==> src/rtl/pipeline_hazard_ctrl_if.sv <==
// pipeline_hazard_ctrl_if: hazard-controller bus. The master side (pipeline) drives i_* and the slave side (controller) drives o_*.
interface pipeline_hazard_ctrl_if #(
  parameter int RegAddrBits = 5,
  parameter int CntBits = 16
);
  logic                   i_tick;
  logic [RegAddrBits-1:0] i_id_rs;
  logic [RegAddrBits-1:0] i_id_rt;
  logic                   i_id_uses_rt;
  logic                   i_id_mdu_op;
  logic                   i_ex_mem_read;
  logic [RegAddrBits-1:0] i_ex_rd;
  logic                   i_ex_branch_taken;
  logic                   o_pc_en;
  logic                   o_ifid_en;
  logic                   o_idex_en;
  logic                   o_ifid_flush;
  logic                   o_idex_flush;
  logic                   o_mdu_busy;
  logic [CntBits-1:0]     o_stall_cycles;
  modport master (
    output i_tick, i_id_rs, i_id_rt, i_id_uses_rt, i_id_mdu_op, i_ex_mem_read, i_ex_rd, i_ex_branch_taken,
    input  o_pc_en, o_ifid_en, o_idex_en, o_ifid_flush, o_idex_flush, o_mdu_busy, o_stall_cycles
  );
  modport slave (
    input  i_tick, i_id_rs, i_id_rt, i_id_uses_rt, i_id_mdu_op, i_ex_mem_read, i_ex_rd, i_ex_branch_taken,
    output o_pc_en, o_ifid_en, o_idex_en, o_ifid_flush, o_idex_flush, o_mdu_busy, o_stall_cycles
  );
endinterface

==> src/rtl/pipeline_hazard_ctrl.sv <==
// pipeline_hazard_ctrl: generates the pipeline-register enables and flushes for load-use, branch and MDU hazards, with an optional stall counter (STALL_COUNTER_EN); ports are i_clk, i_rst and the slave modport of pipeline_hazard_ctrl_if.
module pipeline_hazard_ctrl #(
  parameter int RegAddrBits = 5,
  parameter int MduLatency = 32,
  parameter int CntBits = 16
) (
  input logic i_clk,
  input logic i_rst,
  pipeline_hazard_ctrl_if.slave bus
);
  typedef enum logic {RUN, MDU_WAIT} state_t;
  state_t r_state;
  logic [CntBits-1:0] r_cnt;
  logic w_load_use, w_run, w_go;
  always_comb begin
    w_load_use = bus.i_ex_mem_read && bus.i_ex_rd != RegAddrBits'(0) &&
                 (bus.i_ex_rd == bus.i_id_rs || (bus.i_id_uses_rt && bus.i_ex_rd == bus.i_id_rt));
    w_run = !i_rst && bus.i_tick && r_state == RUN;
    w_go = w_run && (bus.i_ex_branch_taken || !w_load_use);
    bus.o_pc_en = w_go;
    bus.o_ifid_en = w_go;
    bus.o_idex_en = w_run;
    bus.o_ifid_flush = i_rst || (w_run && bus.i_ex_branch_taken);
    bus.o_idex_flush = i_rst || (w_run && (bus.i_ex_branch_taken || w_load_use));
    bus.o_mdu_busy = !i_rst && r_state == MDU_WAIT;
  end
  always_ff @(posedge i_clk) begin
    if (i_rst) begin
      r_state <= RUN;
      r_cnt <= '0;
    end else if (bus.i_tick) begin
      if (r_state == RUN) begin
        if (!bus.i_ex_branch_taken && !w_load_use && bus.i_id_mdu_op) begin
          r_state <= MDU_WAIT;
          r_cnt <= CntBits'(MduLatency - 1);
        end
      end else if (r_cnt == '0) r_state <= RUN;
      else r_cnt <= r_cnt - 1'b1;
    end
  end
`ifdef STALL_COUNTER_EN
  logic [CntBits-1:0] r_stall;
  always_ff @(posedge i_clk) begin
    if (i_rst) r_stall <= '0;
    else if (bus.i_tick && !bus.o_pc_en && r_stall != '1) r_stall <= r_stall + 1'b1;
  end
  assign bus.o_stall_cycles = r_stall;
`else
  assign bus.o_stall_cycles = '0;
`endif
endmodule

==> src/flat_wrapper.sv <==
// flat-port wrapper written by rule: the top's interface ports become plain ports
module pipeline_hazard_ctrl_flat 
#(
  parameter int RegAddrBits = 5,
  parameter int MduLatency = 32,
  parameter int CntBits = 16
)
  (i_clk, i_rst, bus_i_tick, bus_i_id_rs, bus_i_id_rt, bus_i_id_uses_rt, bus_i_id_mdu_op, bus_i_ex_mem_read, bus_i_ex_rd, bus_i_ex_branch_taken, bus_o_pc_en, bus_o_ifid_en, bus_o_idex_en, bus_o_ifid_flush, bus_o_idex_flush, bus_o_mdu_busy, bus_o_stall_cycles);
  pipeline_hazard_ctrl_if #(.RegAddrBits(RegAddrBits), .CntBits(CntBits)) bus_i ();
  input logic i_clk;
  input logic i_rst;
  input wire logic [$bits(bus_i.i_tick)-1:0] bus_i_tick;
  input wire logic [$bits(bus_i.i_id_rs)-1:0] bus_i_id_rs;
  input wire logic [$bits(bus_i.i_id_rt)-1:0] bus_i_id_rt;
  input wire logic [$bits(bus_i.i_id_uses_rt)-1:0] bus_i_id_uses_rt;
  input wire logic [$bits(bus_i.i_id_mdu_op)-1:0] bus_i_id_mdu_op;
  input wire logic [$bits(bus_i.i_ex_mem_read)-1:0] bus_i_ex_mem_read;
  input wire logic [$bits(bus_i.i_ex_rd)-1:0] bus_i_ex_rd;
  input wire logic [$bits(bus_i.i_ex_branch_taken)-1:0] bus_i_ex_branch_taken;
  output wire logic [$bits(bus_i.o_pc_en)-1:0] bus_o_pc_en;
  output wire logic [$bits(bus_i.o_ifid_en)-1:0] bus_o_ifid_en;
  output wire logic [$bits(bus_i.o_idex_en)-1:0] bus_o_idex_en;
  output wire logic [$bits(bus_i.o_ifid_flush)-1:0] bus_o_ifid_flush;
  output wire logic [$bits(bus_i.o_idex_flush)-1:0] bus_o_idex_flush;
  output wire logic [$bits(bus_i.o_mdu_busy)-1:0] bus_o_mdu_busy;
  output wire logic [$bits(bus_i.o_stall_cycles)-1:0] bus_o_stall_cycles;
  assign bus_i.i_tick = bus_i_tick;
  assign bus_i.i_id_rs = bus_i_id_rs;
  assign bus_i.i_id_rt = bus_i_id_rt;
  assign bus_i.i_id_uses_rt = bus_i_id_uses_rt;
  assign bus_i.i_id_mdu_op = bus_i_id_mdu_op;
  assign bus_i.i_ex_mem_read = bus_i_ex_mem_read;
  assign bus_i.i_ex_rd = bus_i_ex_rd;
  assign bus_i.i_ex_branch_taken = bus_i_ex_branch_taken;
  assign bus_o_pc_en = bus_i.o_pc_en;
  assign bus_o_ifid_en = bus_i.o_ifid_en;
  assign bus_o_idex_en = bus_i.o_idex_en;
  assign bus_o_ifid_flush = bus_i.o_ifid_flush;
  assign bus_o_idex_flush = bus_i.o_idex_flush;
  assign bus_o_mdu_busy = bus_i.o_mdu_busy;
  assign bus_o_stall_cycles = bus_i.o_stall_cycles;
  pipeline_hazard_ctrl #(.RegAddrBits(RegAddrBits), .MduLatency(MduLatency), .CntBits(CntBits)) u_core (.i_clk(i_clk), .i_rst(i_rst), .bus(bus_i));
endmodule
==> config.mk <==
export PLATFORM = ihp-sg13g2
export DESIGN_NAME = pipeline_hazard_ctrl_flat
export DESIGN_NICKNAME = d
export VERILOG_FILES = /design/src/rtl/pipeline_hazard_ctrl_if.sv /design/src/rtl/pipeline_hazard_ctrl.sv /design/src/flat_wrapper.sv
export SDC_FILE = /design/constraint.sdc
export NUM_CORES = 1
export LEC_CHECK = 0
export BUFFER_PORTS_ARGS = -buffer_cell sg13g2_buf_2
export CORE_UTILIZATION = 57
export DETAILED_ROUTE_END_ITERATION = 12
export PLACE_DENSITY_LB_ADDON = 0.3
export SYNTH_ARGS = -nofsm -noshare
export SYNTH_HDL_FRONTEND = slang
export SYNTH_SLANG_ARGS = --single-unit
==> constraint.sdc <==
create_clock -name i_clk -period 2.99 [get_ports i_clk]
set_input_delay 0.1495 -clock i_clk [delete_from_list [all_inputs] [get_ports i_clk]]
set_output_delay 0.1495 -clock i_clk [all_outputs]
set_load 0.02 [all_outputs]
==> After elaboration in Yosys (flattened, before gate mapping) <==
Cells that the tools add are included.
{ "word_totals": {"regBits": 17, "input_bits": 22, "out_inout_bits": 22, "elab_cells": 36} }
{ "classes": {"add_sub_neg": 1, "eq_ne": 3, "muxes": 6, "bitwise": 1, "n_reduce_logical": 23} }
{ "op_table": {"columns": ["operator", "n"], "rows": [
  ["$mux 16", 3],
  ["$logic_not 16->1", 1],
  ["$sub 16x1->16 const B", 1],
  ["$logic_and 1x1->1", 11],
  ["$eq 5x5->1", 2],
  ["$logic_or 1x1->1", 5],
  ["$reduce_bool 5->1", 1],
  ["$logic_not 1->1", 3],
  ["$mux 1", 3],
  ["$reduce_and 3->1", 1],
  ["$ne 2x2->1 const B", 1],
  ["$reduce_bool 2->1", 1],
  ["$not 1->1", 1]
]} }

==> Logic depth before layout (Yosys ltp) <==
Gate-level depths: netlist of the first run.
{ "depth": {"word_depth": 9, "mapped_depth": 7, "ltp_nobuf": 6} }

==> Least setup slack after synthesis of the first run <==
No wires, ideal clock.
{ "synth_timing": {"kind": "input-to-output", "startpoint": "in bus_i_tick", "endpoint": "out bus_o_pc_en", "arrival_time_ps": 1182, "required_time_ps": 2841, "path_slack_ps": 1658, "stages": 6, "path_buffers": 2, "cell_sequence": "buf_1 inv_1 nor3_1 inv_1 a21oi_1 buf_1"} }
{ "synth_via": {"elab_chain_len": 3} }
{ "synth_lines": {"columns": ["element", "line", "rtl"], "rows": [
  ["from (decl)", "flat_wrapper.sv:12", "input wire logic [$bits(bus_i.i_tick)-1:0] bus_i_tick;"],
  ["$logic_and 1x1->1 (2 in series)", "pipeline_hazard_ctrl.sv:18", "w_run = !i_rst && bus.i_tick && r_state == RUN;"],
  ["named net bus_o_idex_en", "flat_wrapper.sv:22", "output wire logic [$bits(bus_i.o_idex_en)-1:0] bus_o_idex_en;"],
  ["$logic_and 1x1->1", "pipeline_hazard_ctrl.sv:19", "w_go = w_run && (bus.i_ex_branch_taken || !w_load_use);"],
  ["to (decl)", "flat_wrapper.sv:20", "output wire logic [$bits(bus_i.o_pc_en)-1:0] bus_o_pc_en;"]
]} }
The timed path passes the listed nets, and every way through them passes these cells.

==> Worst setup path after layout of the first run <==
{ "layout_timing": {"startpoint": "reg u_core.r_cnt[3]", "endpoint": "reg u_core.r_cnt[5]"} }
{ "layout_via": {"elab_chain_len": 3, "word_cells_on_any_way": 6, "cone_classes": "add/sub: 1; eq/ne: 1; mux: 2; reduce/logical: 2"} }
{ "layout_lines": {"columns": ["element", "line", "rtl"], "rows": [
  ["from (decl)", "pipeline_hazard_ctrl.sv:13", "logic [CntBits-1:0] r_cnt;"],
  ["from (signal assigned)", "pipeline_hazard_ctrl.sv:35", "r_cnt <= CntBits'(MduLatency - 1);"],
  ["from (signal assigned)", "pipeline_hazard_ctrl.sv:38", "else r_cnt <= r_cnt - 1'b1;"],
  ["$sub 16x1->16 or $logic_not 16->1 (tied branches)", "pipeline_hazard_ctrl.sv:38, pipeline_hazard_ctrl.sv:37", null],
  ["$mux 16 or $ne 2x2->1 (tied branches)", null, null],
  ["$mux 16 or $reduce_and 3->1 (tied branches)", null, null]
]} }
Several ways; a longest one is shown, not always the timed one. The select of a mux whose other input is x is not followed.
A chain may end at the register's enable or synchronous reset.

==> results of run 1 <==
## area by class of cell
type / count / area, sq um / share of cell area, %
inverter: 11 / 59.9 / 2.19
clock inverter: 3 / 16.3 / 0.596
sequential: 17 / 833 / 30.4
tie: 33 / 240 / 8.74
multi-input combinational: 125 / 1260 / 45.9
clock buffer: 5 / 45.4 / 1.66
timing repair buffer: 33 / 288 / 10.5
## synthesized netlist by cell type, drive strengths merged
library cell	number	area, sq um
dfrbpq	17	833
nor3	17	169
nor2	17	127
and3	1	12.7
nand2b	3	27.2
tielo	1	7.26
and4	1	14.5
xor2	9	131
nor2b	3	27.2
and2	2	18.1
nor4	3	43.5
a22oi	3	32.5
tiehi	1	7.26
nand3	12	109
nand4	4	43.5
xnor2	1	14.5
or3	2	27.2
o21ai	16	145
a221oi	5	72.6
a21oi	12	114
buf	22	161
inv	11	59.9
nand3b	2	25.4
nand2	10	72.6
or4	2	30.8
## cells by family after synthesis
group / count (synthesis) / synth area share (%)
AND/OR/NAND/NOR: 79 / 32.1
XOR/XNOR: 10 / 6.24
buffers and inverters: 33 / 9.52
flip-flops: 17 / 35.8
other: 2 / 0.624
AO/OA/AOI/OAI: 36 / 15.7
## per-stage QoR
stage	utilization (%)	hold WS (ns)	power, mW	instances
6_report	71.5	0.214	0.579	227
5_1_grt	71.5	0.201	0.607	227
4_1_cts	71.5	0.203	0.576	227
3_5_place_dp	69.9	0.278	0.489	219
3_3_place_gp	69.9	0.270	0.482	219
2_1_floorplan	-	0.250	0.452	208
## report_power, final
group | internal (mW) | switching, mW
Combinational | 0.0527 | 0.0969
Sequential | 0.327 | 0.0114
Clock | 0.0362 | 0.0540
## worst min-delay path, cell delays in order
cell,delay [ns]
buf_2,0.10
nor2_1,0.07
nor3_1,0.05
## routing by layer
layer	track usage (%)	part of all wire (%)	wire, um	vias up
Metal3	10.1	35	1830	62
Metal2	22.7	57	2940	607
Metal5	0	0.58	30	-
Metal4	0.205	7.3	379	2
Metal1	-	-	-	682
## worst min-delay path by stage
stage	endpoint	slack, ns	startpoint	cells after the start
3_5_place_dp	u_core.r_cnt[15]	0.28	u_core.r_cnt[15]	2
5_1_grt	u_core.r_state	0.20	bus_i_tick	3
4_1_cts	u_core.r_state	0.20	bus_i_tick	3
6_report	u_core.r_state	0.21	bus_i_tick	3
2_1_floorplan	u_core.r_cnt[15]	0.25	u_core.r_cnt[15]	2
3_3_place_gp	u_core.r_cnt[15]	0.27	u_core.r_cnt[15]	2
## registers in the layout, indices dropped and copies added, names as in the netlist
register	flops
u_core.r_cnt	16
u_core.r_state	1
==> metrics.json, run 1 <==
{
  "setup_path": {
    "crit_start": "u_core.r_cnt[3]",
    "worst-endpoint-arrival_ns": 1.48,
    "timing.reg2reg.worst_path_depth": 6,
    "critical_path_required_ns": 3.05,
    "startpoint_type": "register",
    "worst_setup_path_endpoint": "u_core.r_cnt[5]",
    "critical_path_depth": 6,
    "critical_path.endpoint_type": "register",
    "cpMaxStageDelayCell": "dfrbpq_1",
    "cp_slowest_stage_delay_ns": 0.25,
    "path_cells": "nor4_2 -> and4_1 -> a21oi_2 -> nor3_2 -> nor2_2 -> a221oi_1",
    "r2r_setup_slack_ns": 1.58,
    "cp_max_fo": 8,
    "critical_path_class": "register to register",
    "crit_family": "simple AND/OR/NAND/NOR gates",
    "reg2reg_from": "u_core.r_cnt[3]",
    "r2r_end": "u_core.r_cnt[5]",
    "timing.critical_path.buf_inv": 0
  },
  "drt": {
    "dr.pass1.iters": 4,
    "drt-total-wl_um": 5180,
    "via_count": 1353,
    "routed_wire_length_per_instance_um": 22.8,
    "remaining_design_rule_violation_count": 0,
    "detailedRoute.firstIterationViolations": 100,
    "ant_nets": 0,
    "viasPerCell": 5.96
  },
  "placement": {
    "dp.final_hpwl_um": 4290,
    "routabilityCongestion": 0.497,
    "post-place-ws_ns": 1.63,
    "port_buffers": 27,
    "place_area_sq_um": 2680
  },
  "floorplan": {
    "well_tap_count": 0,
    "core_box_area_sq_um": 3830,
    "die_h_um": 98.9,
    "die-area_sq_um": 9780,
    "i_o_pin_total": 44,
    "placement_rows": 16,
    "floorplan.initialDensity_pct": 60.7,
    "fp.dieW_um": 98.9
  },
  "synthesis": {
    "synth_sequential_area_ratio_pct": 35.8,
    "post_synth_num_cell_types": 32,
    "synth_area_per_cell_sq_um": 13.1,
    "yosys_warnings": 1,
    "post_synth_instance_area_sq_um": 2330,
    "synth_cells": 177,
    "synth.ff_latch_count": 17
  },
  "final_layout": {
    "fillerInstances": 202,
    "layout_common_cells": "buf_2, dfrbpq_1, tiehi",
    "finish.instance_area_sq_um": 2740,
    "antenna-diode-count": 0,
    "area_growth_syn_to_layout_pct": 17.8,
    "nNetsFinal": 248,
    "layout.cells.most_common": "buf_2",
    "final_layout_size_suffix_gt1_share_pct": 17.2
  },
  "sta": {
    "clock.fmax_mhz": 708,
    "skew_ns": 0.0142,
    "setup_viol": 0,
    "pin_slew_with_the_least_headroom_to_its_limit_ns": 0.274,
    "final_critical_path_share_of_the_clock_period_pct": 47.2,
    "setup_ws_ns": 1.58,
    "setup_repair_after_global_routing_missed_its_margin": "false",
    "tns_ns": 0,
    "number_of_max_fanout_violations_in_the_final_report": 0,
    "post-route-min-period_ns": 1.41,
    "relSlewSlack_pct": 89.1,
    "final_count_of_pins_violating_max_slew": 0,
    "hold_viol": 0
  },
  "clocking": {
    "clock_sinks": 17,
    "root_buffer": "buf_2",
    "cts_made_buffers": 5,
    "worstSkewPairLatency_ns": 0.20,
    "cts_tree": "built",
    "htree_levels": 2,
    "cts.path.max_buffers": 2,
    "cts_post_setup_buffers_inserted": 0,
    "cts_repair_resize_count": 0,
    "cts_clk_pin_slew_worst_paths_ns": 0.07,
    "cts_hold_buffers": 0
  },
  "global_routing": {
    "grt_pass1_vias": 1294,
    "grt_overflow": 0,
    "global_route.usage.total_pct": 7.83,
    "antenna_found_initial": 0,
    "grt_pass1_wl_um": 8080,
    "grt_start_max_net_pins": 9
  },
  "power_and_ir_drop": {
    "power-per-cell-area_nw_per_um2": 211,
    "worst_ir_drop_vdd_mv": 1.15,
    "leakage_nw": 78.8
  },
  "run_status": {
    "run_status": "completed"
  },
  "flow_run": {
    "timing.max_cap.violations": 0
  },
  "hold_path": {
    "classification_of_the_worst_slack_hold_path": "input port to register"
  }
}
Note: power is estimated with default switching activity, not from simulation.
==> run 2: changes to the inputs <==
--- a/config.mk
+++ b/config.mk
@@ -6,7 +6,7 @@
 export NUM_CORES = 1
 export LEC_CHECK = 0
 export BUFFER_PORTS_ARGS = -buffer_cell sg13g2_buf_2
-export CORE_UTILIZATION = 57
+export CORE_UTILIZATION = 53
 export DETAILED_ROUTE_END_ITERATION = 12
 export PLACE_DENSITY_LB_ADDON = 0.3
 export SYNTH_ARGS = -nofsm -noshare
==> constraint.sdc (replaced) <==
create_clock -name i_clk -period 1.4 [get_ports i_clk]
set_input_delay 0.07 -clock i_clk [delete_from_list [all_inputs] [get_ports i_clk]]
set_output_delay 0.07 -clock i_clk [all_outputs]
set_load 0.02 [all_outputs]
==> metrics.json, run 2 (same netlist as run 1, synthesis figures left out) <==
{
  "placement": {
    "dp.final_hpwl": {"value": 4420, "unit": "um", "change": "+3.1%"},
    "dp_cells": {"value": 223, "change": "+1.8%"},
    "routabilityCongestion": {"value": 0.546, "change": "+9.9%"},
    "port_buffers": {"value": 27, "change": "unchanged"}
  },
  "global_routing": {
    "grt_pass1_vias": {"value": 1331, "change": "+2.9%"},
    "antenna_found_initial": {"value": 0, "change": "unchanged"},
    "grt_overflow": {"value": 0, "change": "unchanged"},
    "grt_start_max_net_pins": {"value": 9, "change": "unchanged"},
    "global_route.usage.total": {"value": 7.44, "unit": "%", "change": "-0.39 points"},
    "grt_pass1_wl": {"value": 8440, "unit": "um", "change": "+4.5%"}
  },
  "clocking": {
    "root_buffer": "buf_2",
    "cts_tree": "built",
    "cts.path.max_buffers": {"value": 2, "change": "unchanged"},
    "cts_clk_pin_slew_worst_paths": {"value": 0.06, "unit": "ns", "change": "about the same"},
    "worstSkewPairLatency": {"value": 0.19, "unit": "ns", "change": "about the same"},
    "cts_made_buffers": {"value": 5, "change": "unchanged"},
    "cts_hold_buffers": {"value": 0, "change": "unchanged"},
    "clock_sinks": {"value": 17, "change": "unchanged"},
    "htree_levels": {"value": 2, "change": "unchanged"}
  },
  "final_layout": {
    "largest_register_ff_count": {"value": 16, "change": "unchanged"},
    "antenna-diode-count": {"value": 0, "change": "unchanged"},
    "layout_common_cells": "buf_2, dfrbpq_1, tiehi",
    "nNetsFinal": {"value": 255, "change": "+2.8%"},
    "final_cell_count_no_fill": {"value": 234, "change": "+3.1%"},
    "final_layout_size_suffix_gt1_share": {"value": 17.9, "unit": "%", "change": "+0.77 points"},
    "layout.cells.most_common": "buf_2",
    "register_ranked_first_by_flip_flop_count": "u_core.r_cnt",
    "reg.largest.list": "u_core.r_cnt (16), u_core.r_state (1)",
    "area_growth_syn_to_layout_pct": 20.6
  },
  "sta": {
    "tns": {"value": 0, "unit": "ns", "change": "unchanged"},
    "final_count_of_pins_violating_max_slew": {"value": 0, "change": "unchanged"},
    "post-route-min-period": {"value": 1.34, "unit": "ns", "change": "-0.0714 ns"},
    "clock.fmax": {"value": 746, "unit": "MHz", "change": "+5.3%"},
    "skew": {"value": 0.0103, "unit": "ns", "change": "-0.00391 ns"},
    "number_of_max_fanout_violations_in_the_final_report": {"value": 0, "change": "unchanged"},
    "setup_viol": {"value": 0, "change": "unchanged"},
    "hold_viol": {"value": 0, "change": "unchanged"},
    "final_critical_path_share_of_the_clock_period": {"value": 95.8, "unit": "%", "change": "+49 points"},
    "pin_slew_with_the_least_headroom_to_its_limit": {"value": 0.249, "unit": "ns", "change": "-0.0244 ns"},
    "relSlewSlack": {"value": 90.1, "unit": "%", "change": "+0.97 points"}
  },
  "flow_run": {
    "timing.max_cap.violations": {"value": 0, "change": "unchanged"}
  },
  "drt": {
    "remaining_design_rule_violation_count": {"value": 0, "change": "unchanged"},
    "viasPerCell": {"value": 5.91, "change": "-0.84%"},
    "via_count": {"value": 1383, "change": "+2.2%"},
    "ant_nets": {"value": 0, "change": "unchanged"},
    "dr.pass1.iters": {"value": 4, "change": "unchanged"},
    "detailedRoute.firstIterationViolations": {"value": 154, "change": "+54%"},
    "drt-total-wl": {"value": 5460, "unit": "um", "change": "+5.3%"},
    "routed_wire_length_per_instance": {"value": 23.3, "unit": "um", "change": "+2.2%"}
  },
  "run_status": {
    "run_status": "completed"
  },
  "setup_path": {
    "critical_path_required": {"value": 1.47, "unit": "ns", "change": "-1.58 ns"},
    "cp_slowest_stage_delay": {"value": 0.24, "unit": "ns", "change": "about the same"},
    "timing.reg2reg.worst_path_depth": {"value": 8, "change": "+2"},
    "critical-path-top-cell-by-count": "buf_1",
    "cpMaxStageDelayCell": "dfrbpq_1",
    "critical_path.endpoint_type": "register",
    "critical_path_class": "register to register",
    "worst-endpoint-arrival": {"value": 1.41, "unit": "ns", "change": "-0.07 ns"},
    "startpoint_type": "register",
    "cp_max_fo": {"value": 6, "change": "-2"},
    "r2r_end": "u_core.r_cnt[12]",
    "r2r_setup_slack": {"value": 0.06, "unit": "ns", "change": "-1.52 ns"},
    "reg2reg_from": "u_core.r_cnt[3]",
    "path_cells": "nor4_2 -> buf_1 -> nand4_1 -> buf_2 -> nor2_1 -> buf_1 -> o21ai_1 -> nand3b_1"
  },
  "floorplan": {
    "fp.dieW": {"value": 101, "unit": "um", "change": "+2.4%"},
    "die_h": {"value": 101, "unit": "um", "change": "+2.4%"},
    "floorplan.initialDensity": {"value": 55.0, "unit": "%", "change": "-5.7 points"},
    "well_tap_count": {"value": 0, "change": "unchanged"},
    "i_o_pin_total": {"value": 44, "change": "unchanged"},
    "die-area": {"value": 10300, "unit": "sq um", "change": "+4.8%"},
    "core_box_area": {"value": 4230, "unit": "sq um", "change": "+10%"},
    "placement_rows": {"value": 17, "change": "+1"}
  },
  "hold_path": {
    "whs_endpoint": "u_core.r_cnt[5]",
    "timing.hold.worst.start": "i_rst",
    "classification_of_the_worst_slack_hold_path": "input port to register",
    "worst_hold_path.num_cells": {"value": 2, "change": "-1"}
  },
  "power_and_ir_drop": {
    "power-per-cell-area": {"value": 451, "unit": "nW/um^2", "change": "+110%"},
    "leakage": {"value": 96.9, "unit": "nW", "change": "+23%"},
    "worst_ir_drop_vdd": {"value": 5.33, "unit": "mV", "change": "+360%"},
    "p_total": {"value": 1.26, "unit": "mW", "change": "+120%"}
  }
}
run 2: cell count changes in the layout (fill, tap and decap cells not counted):
cell	previous run	this run
nor4_1	2	1
nor4_2	1	2
buf_1	6	11
buf_2	32	34
run 2: through the flow:
stage          utilization [%]  setup WS, ns  hold WS (ns)  instance area [sq um]
6_report                  66.4        0.0595        0.0561                   2810
5_1_grt                   66.4       -0.0447        0.0552                   2810
4_1_cts                   65.5        0.0814        0.0544                   2770
3_5_place_dp              64.1         0.103         0.267                   2710
3_3_place_gp              64.1         0.176         0.266                   2710
2_1_floorplan                -         0.200         0.208                   2550
run 2: report_power, final:
| part | switching, mW | total (mW) | internal (mW) |
|---|---|---|---|
| Combinational | 0.218 | 0.351 | 0.134 |
| Sequential | 0.0245 | 0.724 | 0.700 |
| Clock | 0.112 | 0.190 | 0.0773 |
| Total | 0.354 | 1.26 | 0.910 |
run 2: how the worst max path moves through the flow:
stage                     from               end  slack [ns]  cells past startpoint
2_1_floorplan  u_core.r_cnt[3]   u_core.r_cnt[3]        0.20                      7
3_3_place_gp   u_core.r_cnt[3]   u_core.r_cnt[3]        0.18                      6
3_5_place_dp   u_core.r_cnt[3]   u_core.r_cnt[3]        0.10                      6
4_1_cts        u_core.r_cnt[3]   u_core.r_cnt[3]        0.08                      6
5_1_grt        u_core.r_cnt[3]  u_core.r_cnt[12]       -0.04                      8
6_report       u_core.r_cnt[3]  u_core.r_cnt[12]        0.06                      8
run 2: repair_timing:
| item | CTS | global route |
|---|---|---|
| gates resized for setup | 0 | 2 |
| endpoints found under the setup margin | 0 | 5 |
| setup buffers | 0 | 3 |
run 2: cell type report:
class | instances | area, sq um
clock buffer | 5 | 45.4
tie | 33 | 240
inverter | 11 | 59.9
clock inverter | 3 | 16.3
sequential | 17 | 833
fill | 237 | 1420
timing repair buffer | 40 | 343
multi-input combinational | 125 | 1270
run 2: routing by layer:
layer | wire [um] | up-vias | part of all wire [%] | track usage (%)
Metal5 | 15 | - | 0.27 | 0
Metal3 | 2180 | 59 | 40 | 10.4
Metal1 | - | 700 | - | -
Metal4 | 355 | 2 | 6.5 | 0.473
Metal2 | 2910 | 622 | 53 | 20.4
run 2: worst max-delay path, delay by kind of cell, from the launching register on:
kind,cells,cell delay [ns]
and+or+nand+nor,4,0.52
AOI/OAI and AO/OA,1,0.08
buffers and inverters,3,0.36
DFF,1,0.24
